--- src/rtl/cpu_pkg.sv ---
// Shared definitions for the 4-register CPU: sequencer state encoding,
// instruction field positions and ALU opcodes.
package cpu_pkg;

  localparam logic [2:0] IDLE  = 3'd0;
  localparam logic [2:0] FETCH = 3'd1;
  localparam logic [2:0] WAIT  = 3'd2;
  localparam logic [2:0] EXEC  = 3'd3;
  localparam logic [2:0] DONE  = 3'd4;

  typedef enum logic [2:0] {
    StIdle  = IDLE,
    StFetch = FETCH,
    StWait  = WAIT,
    StExec  = EXEC,
    StDone  = DONE
  } state_e;

  localparam int unsigned DST_HI = 7;
  localparam int unsigned DST_LO = 6;
  localparam int unsigned OP_HI  = 5;
  localparam int unsigned OP_LO  = 4;

  localparam logic [1:0] ALU_ADD = 2'd0;
  localparam logic [1:0] ALU_SUB = 2'd1;
  localparam logic [1:0] ALU_AND = 2'd2;
  localparam logic [1:0] ALU_OR  = 2'd3;

endpackage

--- src/rtl/cpu_sequencer.sv ---
// Multi-cycle fetch/execute controller: owns PC and IR, sequences the program
// SRAM and shares its single port with the program-load path while idle.
module cpu_sequencer
  import cpu_pkg::*;
#(
  parameter int unsigned ADDR_W   = 4,
  parameter int unsigned DATA_W   = 8,
  parameter int unsigned PROG_LEN = 16
) (
  input  logic              clk,
  input  logic              reset,
  input  logic              start,
  input  logic              halt_req,
  input  logic              load_valid,
  input  logic [ADDR_W-1:0] load_addr,
  input  logic [DATA_W-1:0] load_data,
  output logic              load_ready,
  output logic              mem_cs,
  output logic              mem_we,
  output logic [ADDR_W-1:0] mem_addr,
  output logic [DATA_W-1:0] mem_wdata,
  input  logic [DATA_W-1:0] mem_rdata,
  output logic [1:0]        alu_op,
  output logic              rf_we,
  output logic [1:0]        rf_waddr,
  output logic [ADDR_W-1:0] pc,
  output logic              busy,
  output logic              done
);

  localparam logic [ADDR_W-1:0] LastPc = ADDR_W'(PROG_LEN - 1);

  state_e            state_q, state_d;
  logic [ADDR_W-1:0] pc_q, pc_d;
  logic [DATA_W-1:0] ir_q, ir_d;
  logic              halt_pend_q, halt_pend_d;

  logic unused_ir;
  assign unused_ir = ^ir_q[OP_LO-1:0];

  always_comb begin
    state_d     = state_q;
    pc_d        = pc_q;
    ir_d        = ir_q;
    halt_pend_d = halt_pend_q;
    load_ready  = 1'b0;
    mem_cs      = 1'b0;
    mem_we      = 1'b0;
    mem_addr    = '0;
    mem_wdata   = '0;
    alu_op      = 2'b00;
    rf_we       = 1'b0;
    rf_waddr    = 2'b00;
    pc          = pc_q;
    busy        = 1'b0;
    done        = 1'b0;

    if (state_q != StIdle && halt_req) begin
      halt_pend_d = 1'b1;
    end

    unique case (state_q)
      StIdle: begin
        // Load owns the SRAM port; a coincident start must be held until load drops.
        if (load_valid) begin
          load_ready = 1'b1;
          mem_cs     = 1'b1;
          mem_we     = 1'b1;
          mem_addr   = load_addr;
          mem_wdata  = load_data;
        end else if (start) begin
          pc_d        = '0;
          halt_pend_d = 1'b0;
          state_d     = StFetch;
        end
      end
      StFetch: begin
        busy     = 1'b1;
        mem_cs   = 1'b1;
        mem_addr = pc_q;
        state_d  = StWait;
      end
      StWait: begin
        busy    = 1'b1;
        ir_d    = mem_rdata;
        state_d = StExec;
      end
      StExec: begin
        busy     = 1'b1;
        rf_we    = 1'b1;
        alu_op   = ir_q[OP_HI:OP_LO];
        rf_waddr = ir_q[DST_HI:DST_LO];
        if (pc_q == LastPc || halt_pend_q || halt_req) begin
          state_d = StDone;
        end else begin
          pc_d    = pc_q + 1'b1;
          state_d = StFetch;
        end
      end
      StDone: begin
        done    = 1'b1;
        state_d = StIdle;
      end
      default: state_d = StIdle;
    endcase

    // Reset suppresses everything immediately so an aborted EXEC never writes back.
    if (reset) begin
      load_ready = 1'b0;
      mem_cs     = 1'b0;
      mem_we     = 1'b0;
      mem_addr   = '0;
      mem_wdata  = '0;
      alu_op     = 2'b00;
      rf_we      = 1'b0;
      rf_waddr   = 2'b00;
      pc         = '0;
      busy       = 1'b0;
      done       = 1'b0;
    end
  end

  always_ff @(posedge clk) begin
    if (reset) begin
      state_q     <= StIdle;
      pc_q        <= '0;
      ir_q        <= '0;
      halt_pend_q <= 1'b0;
    end else begin
      state_q     <= state_d;
      pc_q        <= pc_d;
      ir_q        <= ir_d;
      halt_pend_q <= halt_pend_d;
    end
  end

endmodule

--- config.mk ---
export PLATFORM = ihp-sg13g2
export DESIGN_NAME = cpu_sequencer
export DESIGN_NICKNAME = d
export VERILOG_FILES = /design/src/rtl/cpu_pkg.sv /design/src/rtl/cpu_sequencer.sv
export SDC_FILE = /design/constraint.sdc
export NUM_CORES = 1
export LEC_CHECK = 0
export BUFFER_PORTS_ARGS = -buffer_cell sg13g2_buf_2
export CAP_MARGIN = 10
export CORE_AREA = 35 35 98 101
export DETAILED_ROUTE_END_ITERATION = 8
export DIE_AREA = 0 0 133 136
export MAX_ROUTING_LAYER = Metal4
export PLACE_DENSITY_LB_ADDON = 0.15
export SETUP_SLACK_MARGIN = 0.4
export SYNTH_ARGS = -nofsm -noshare
export SYNTH_HDL_FRONTEND = slang
export SYNTH_SLANG_ARGS = --single-unit
--- constraint.sdc ---
create_clock -name clk -period 1.7 [get_ports clk]
set_input_delay 0 -clock clk [delete_from_list [all_inputs] [get_ports clk]]
set_output_delay 0 -clock clk [all_outputs]
set_load 0.02 [all_outputs]
==> results of run 1 <==
-- worst max-delay path by stage --
stage / to / slack [ns] / depth (start not counted)
after floorplan: pc_q[2]$_SDFFE_PP0P_ / 0.82 / 6
after global placement: pc_q[2]$_SDFFE_PP0P_ / 0.66 / 6
after detailed placement: mem_wdata[0] / 0.63 / 6
after CTS: mem_wdata[0] / 0.43 / 6
after global routing: alu_op[1] / 0.40 / 5
final: mem_wdata[1] / 0.51 / 6
-- state kept, by name, summed over array words and instances, names as in the netlist --
| register | cells |
|---|---|
| pc_q | 4 |
| halt_pend_q | 1 |
| ir_q | 4 |
| state_q | 3 |
-- Yosys cell counts --
master	count
nor2_2	1
nor2b_1	6
or2_2	1
buf_1	3
and3_1	2
dfrbpq_1	12
a21o_1	3
xor2_1	1
a21oi_1	4
nor4_1	2
and4_1	1
a21oi_2	1
inv_2	1
nand4_1	1
nor3_1	3
inv_1	9
tiehi	1
buf_8	3
a22oi_1	6
nand2_2	1
nor2_1	4
and2_1	14
or2_1	1
o21ai_1	1
nand2_1	10
nor3_2	3
a221oi_1	1
nand2b_1	6
or4_1	1
-- final cells by class --
type,count,area [um^2],share of cell area
clock buffer,3,27.2,0.0133
timing repair buffer,59,550,0.268
sequential,12,588,0.286
multi-input combinational,74,746,0.363
tie,12,87.1,0.0424
inverter,10,56.2,0.0274
-- report_power, final --
| group | internal, uW | switching (uW) |
|---|---|---|
| logic | 71.7 | 79.2 |
| clock network | 35.3 | 53.8 |
| registers | 402 | 12.5 |
-- logic make-up after synthesis --
| logic type | Yosys count | synth area share |
|---|---|---|
| AOI/OAI and AO/OA | 16 | 0.120 |
| and+or+nand+nor | 57 | 0.367 |
| buffers and inverters | 16 | 0.101 |
| DFF | 12 | 0.398 |
| xor gates and xnor gates | 1 | 0.00982 |
| other | 1 | 0.00491 |
-- layer usage --
metal,up-vias,track usage
Metal5,-,-
Metal4,0,0
Metal3,17,0.0643
Metal2,366,0.0586
Metal1,469,-
-- worst min-delay path, cell delays in order --
cell and delay, ns:
buf_2 0.07, a22oi_1 0.08, nor2_1 0.04
-- per-stage QoR --
stage | utilization | setup slack, ns | power [uW] | area [um^2] | cells
after floorplan | - | 0.825 | 519 | 1560 | 114
after global routing | 0.540 | 0.404 | 682 | 2050 | 170
after detailed placement | 0.505 | 0.632 | 561 | 1920 | 159
after global placement | 0.505 | 0.656 | 560 | 1920 | 159
after CTS | 0.525 | 0.425 | 654 | 2000 | 165
final | 0.540 | 0.510 | 654 | 2050 | 170
-- what timing repair did --
item | 4_1_cts | 5_1_grt
hold buffers | 3 | 1
endpoints found under the hold margin | 3 | 1
setup buffers | 0 | 4
resized for setup | 0 | 2
setup endpoints to repair | 0 | 12
==> results.cfg, run 1 <==
[min_path]
hold_end = halt_pend_q$_SDFF_PP0_
hp-start = halt_req
min-delay-path-class = input port to flop
hold_depth = 3

[setup_path]
cp_data_required_time_ns = 1.70
path_class = flop to output port
slowest_stage = dfrbpq_1
start_kind = flop
crit_chain = nor3_2, inv_2, nor3_2, buf_2, and2_1, buf_2
r2r-end = pc_q[2]$_SDFFE_PP0P_
critPathArrivalTime_ns = 1.19
crit_buf_inv = 3
cp-end-kind = output port
crit_fanout = 8
critPathTopFamily = simple AND/OR/NAND/NOR gates
r2r_slack_ns = 0.59
r2r_start = state_q[1]$_SDFFE_PP0P_
cp_slowest_stage_delay_ns = 0.26
startpoint = state_q[1]$_SDFFE_PP0P_
reg2reg_depth = 6

[synth]
synthTopCellsByArea = dfrbpq_1 (40%), and2_1 (8.6%), nand2_1 (4.9%)
ys.warnings.count = 1
synth_top_area_share = 0.398
yosysUniqueCellTypes = 29
ys_ff_latch = 12
syn_inst = 103
synth.yosys.seq_area_share = 0.398
avgSynthCellArea_um2 = 14.4
yosysTopAreaCell = dfrbpq_1
syn_area_um2 = 1480

[floorplanning]
ios = 51
start_util = 0.389
dieArea_um2 = 18100
nWellTaps = 0
core_um2 = 3800
fp.dieW_um = 133
die_h_um = 136
num_rows = 16

[route]
metal4WireLength_um = 94
wl_metal2_um = 1800
first_pass_iters = 4
ant_nets = 0
dr_wl_metal3_um = 2480
via_count = 852
drt_iter0_markers = 47
drc = 0
wl_per_cell_um = 25.7
routed.top_layer = Metal4
avgViaCountPerCell = 5.01
routed_wl_um = 4370

[grt]
grt.overflow.total = 0
antenna_found_initial = 0
grt_pass1_vias = 834
grt_start_max_net_pins = 9
track_usage = 0.0431
grt_first_pass_wirelength_um = 5930

[clock_tree]
clkLatencyLatePin_ns = 0.16
path_clk_slew_ns = 0.07
cts_sinks = 12
root_buffer = buf_2
clk_path_buf_depth = 2
tritoncts = built
cts_made_buffers = 3
htreeDepth = 1

[cells_and_area]
layout-drive-gt1-share = 0.347
syn_to_final_growth_pct = 38.9
most-common-layout-cells = buf_2 (50), and2_1 (14), dfrbpq_1 (12), tiehi (12), nand2_1 (10)
antenna_cells = 0
fin_nets = 197
fill_cells = 224
layout.cells.most_common = buf_2

[power]
power_leakage_uw = 0.120
powerDensity_nw_per_um2 = 319
max-vdd-ir-drop_v = 0.00164

[timing]
finalHoldViolCount = 0
fin_crit_ns = 1.19
final_max_slew_viol_count = 0
skew_ns = 0.00164
fmax_ghz = 0.841
tightest_slew_ns = 0.220
drv_fanout = 0
fin_crit_sh = 0.700
hold_ws_ns = 0.0497
rsz0062_at_grt = no
relSlewSlack = 0.912
finalSetupTns_ns = 0
setup_viol = 0

[place]
port_buffers = 46
routabilityCongestion = 0.787
dpl.hpwl_um = 3830

[status]
status = finished, final reports clean

[job]
max_cap_viol_count = 0
Power figures use the tool's default switching activity.
==> run 2: changes to the inputs <==
--- a/config.mk
+++ b/config.mk
@@ -5,6 +5,7 @@
 export SDC_FILE = /design/constraint.sdc
 export NUM_CORES = 1
 export LEC_CHECK = 0
+export ABC_AREA = 1
 export BUFFER_PORTS_ARGS = -buffer_cell sg13g2_buf_2
 export CAP_MARGIN = 10
 export CORE_AREA = 35 35 98 101
==> constraint.sdc (replaced) <==
create_clock -name clk -period 1.2 [get_ports clk]
set_input_delay 0 -clock clk [delete_from_list [all_inputs] [get_ports clk]]
set_output_delay 0 -clock clk [all_outputs]
set_load 0.02 [all_outputs]
==> results.cfg, run 2 <==
[status]
status = finished, final reports clean

[setup_path]
cp-endpoint = pc_q[0]$_SDFFE_PP0P_
path_class = flop to flop
r2r-end = pc_q[0]$_SDFFE_PP0P_
cp-end-kind = flop
critPathArrivalTime_ns = 1.19
crit_fanout = 4
r2r_slack_ns = 0.07
startpoint = state_q[2]$_SDFFE_PP0P_
start_kind = flop
reg2reg_depth = 12
crit_chain = inv_4, nand2_2, nor2_2, buf_1, buf_1, buf_1, buf_1, buf_2, nand2_2, nand2_2, buf_1, a21oi_2
cp_data_required_time_ns = 1.26
path_common_cell = buf_1
cp_slowest_stage_delay_ns = 0.22
r2r_start = state_q[2]$_SDFFE_PP0P_
slowest_stage = dfrbpq_2

[route]
wl_per_cell_um = 26.0
avgViaCountPerCell = 4.81
drt_iter0_markers = 34
drc = 0
via_count = 991
first_pass_iters = 4
ant_nets = 0
routed_wl_um = 5350

[timing]
setup_viol = 0
rsz0062_at_grt = yes
relSlewSlack = 0.874
finalHoldViolCount = 0
tightest_slew_ns = 0.315
finalSetupTns_ns = 0
drv_fanout = 0
fmax_ghz = 0.884
skew_ns = 0.00257
fin_crit_ns = 1.13
fin_crit_sh = 0.943
final_max_slew_viol_count = 0

[synth]
synth_top_area_share = 0.418
yosysUniqueCellTypes = 20
yosysTopAreaCell = dfrbpq_1
ys.warnings.count = 1
syn_inst = 111
synthMuxAreaShare = 0
post_synth_and_or_nand_nor_area_fraction = 0.282
yosysMostFrequentCell = inv_1
avgSynthCellArea_um2 = 12.7
synthTopCellsByArea = dfrbpq_1 (42%), a21oi_1 (9.7%), inv_1 (7.0%)
synth_comb_area_leader = simple AND/OR/NAND/NOR gates
synth.yosys.seq_area_share = 0.418
syn_area_um2 = 1410
synth_ff_type = dfrbpq_1
synth_xor_area_frac = 0
ys_ff_latch = 12
yosys-top-cells-count = inv_1 (18), a21oi_1 (15), nor2_1 (13)
synth_compound_area_frac = 0.161

[cells_and_area]
antenna_cells = 0
most-common-layout-cells = buf_2 (45), buf_1 (26), inv_1 (16), tiehi (12), buf_8 (12)
syn_to_final_growth_pct = 82.0
layout.cells.most_common = buf_2
fin_nets = 232
reg_top3 = ir_q (4), pc_q (4), state_q (3)
design_area_um2 = 2560
fill_cells = 188
layout-drive-gt1-share = 0.476

[grt]
grt.overflow.total = 0
grt_pass1_vias = 975
grtUsagemetal4 = 0
grt.busiest_layer = Metal2
track_usage = 0.0491
metal2_usage = 0.109
antenna_found_initial = 0
grt_first_pass_wirelength_um = 6930
grt_start_max_net_pins = 9
grt_use_metal3 = 0.0412

[clock_tree]
clkLatencyLatePin_ns = 0.17
path_clk_slew_ns = 0.07
htreeDepth = 1
cts_made_buffers = 3
clk_path_buf_depth = 2
root_buffer = buf_2
cts_sinks = 12
tritoncts = built

[floorplanning]
ios = 51
start_util = 0.370
fp.dieW_um = 133
num_rows = 16
core_um2 = 3800
dieArea_um2 = 18100
nWellTaps = 0
die_h_um = 136

[place]
placed_area_um2 = 1890
dpl.hpwl_um = 3770
port_buffers = 46
routabilityCongestion = 0.577

[min_path]
min-delay-path-class = input port to flop
hp-start = halt_req

[power]
powerDensity_nw_per_um2 = 413
max-vdd-ir-drop_v = 0.00702
power_leakage_uw = 0.102

[job]
max_cap_viol_count = 0
-- run 2: kinds of logic after synthesis --
group	Yosys count
AND/OR/NAND/NOR	46
flip-flops	12
buffers and inverters	27
AO/OA/AOI/OAI	25
other	1
-- run 2: how the worst min path moves through the flow --
stage                               to  slack, ns  cells after the start
2_1_floorplan               load_ready       0.05                      1
3_3_place_gp   state_q[1]$_SDFFE_PP0P_       0.18                      2
3_5_place_dp   state_q[1]$_SDFFE_PP0P_       0.19                      2
4_1_cts         halt_pend_q$_SDFF_PP0_       0.01                      3
5_1_grt         halt_pend_q$_SDFF_PP0_       0.03                      3
6_report        halt_pend_q$_SDFF_PP0_       0.03                      3
-- run 2: what timing repair did --
action / CTS / global route
setup endpoints to repair: 28 / 33
hold buffers: 1 / 0
pin swaps: 12 / 7
setup buffers: 31 / 3
endpoints found under the hold margin: 1 / 0
gates resized for setup: 21 / 29
-- run 2: cell type report --
type	instances	area, um^2	area share
flip-flops and latches	12	595	0.232
clock buffers	4	34.5	0.0135
tie cells	12	87.1	0.0340
multi-input cells	71	708	0.276
repair buffers	84	982	0.383
inverters	23	156	0.0609
-- run 2: per-stage QoR --
stage          hold slack [ns]  setup WS [ns]  instances  total power (uW)  utilization
2_1_floorplan           0.0478          0.258        122               722            -
3_3_place_gp             0.184          0.257        167               785        0.497
3_5_place_dp             0.187          0.236        167               790        0.497
4_1_cts                 0.0141          0.146        203              1010        0.607
5_1_grt                 0.0275         0.0255        206              1100        0.674
6_report                0.0306         0.0689        206              1060        0.674
-- run 2: worst max-delay path, delay by kind of cell (launching register included) --
kind	cells	cell delay (ns)
and+or+nand+nor	4	0.24
AOI/OAI and AO/OA	1	0.05
buffers and inverters	7	0.50
DFF	1	0.22
-- run 2: routing by layer --
layer,wire length (um),vias up
Metal1,-,529
Metal2,3810,458
Metal3,1530,4
Metal4,13,0
Metal5,0,-
-- run 2: report_power, final --
part	internal, uW	total (uW)	switching, uW
clock network	59.4	143	83.7
logic	161	324	163
registers	577	589	12.1
total	798	1060	259
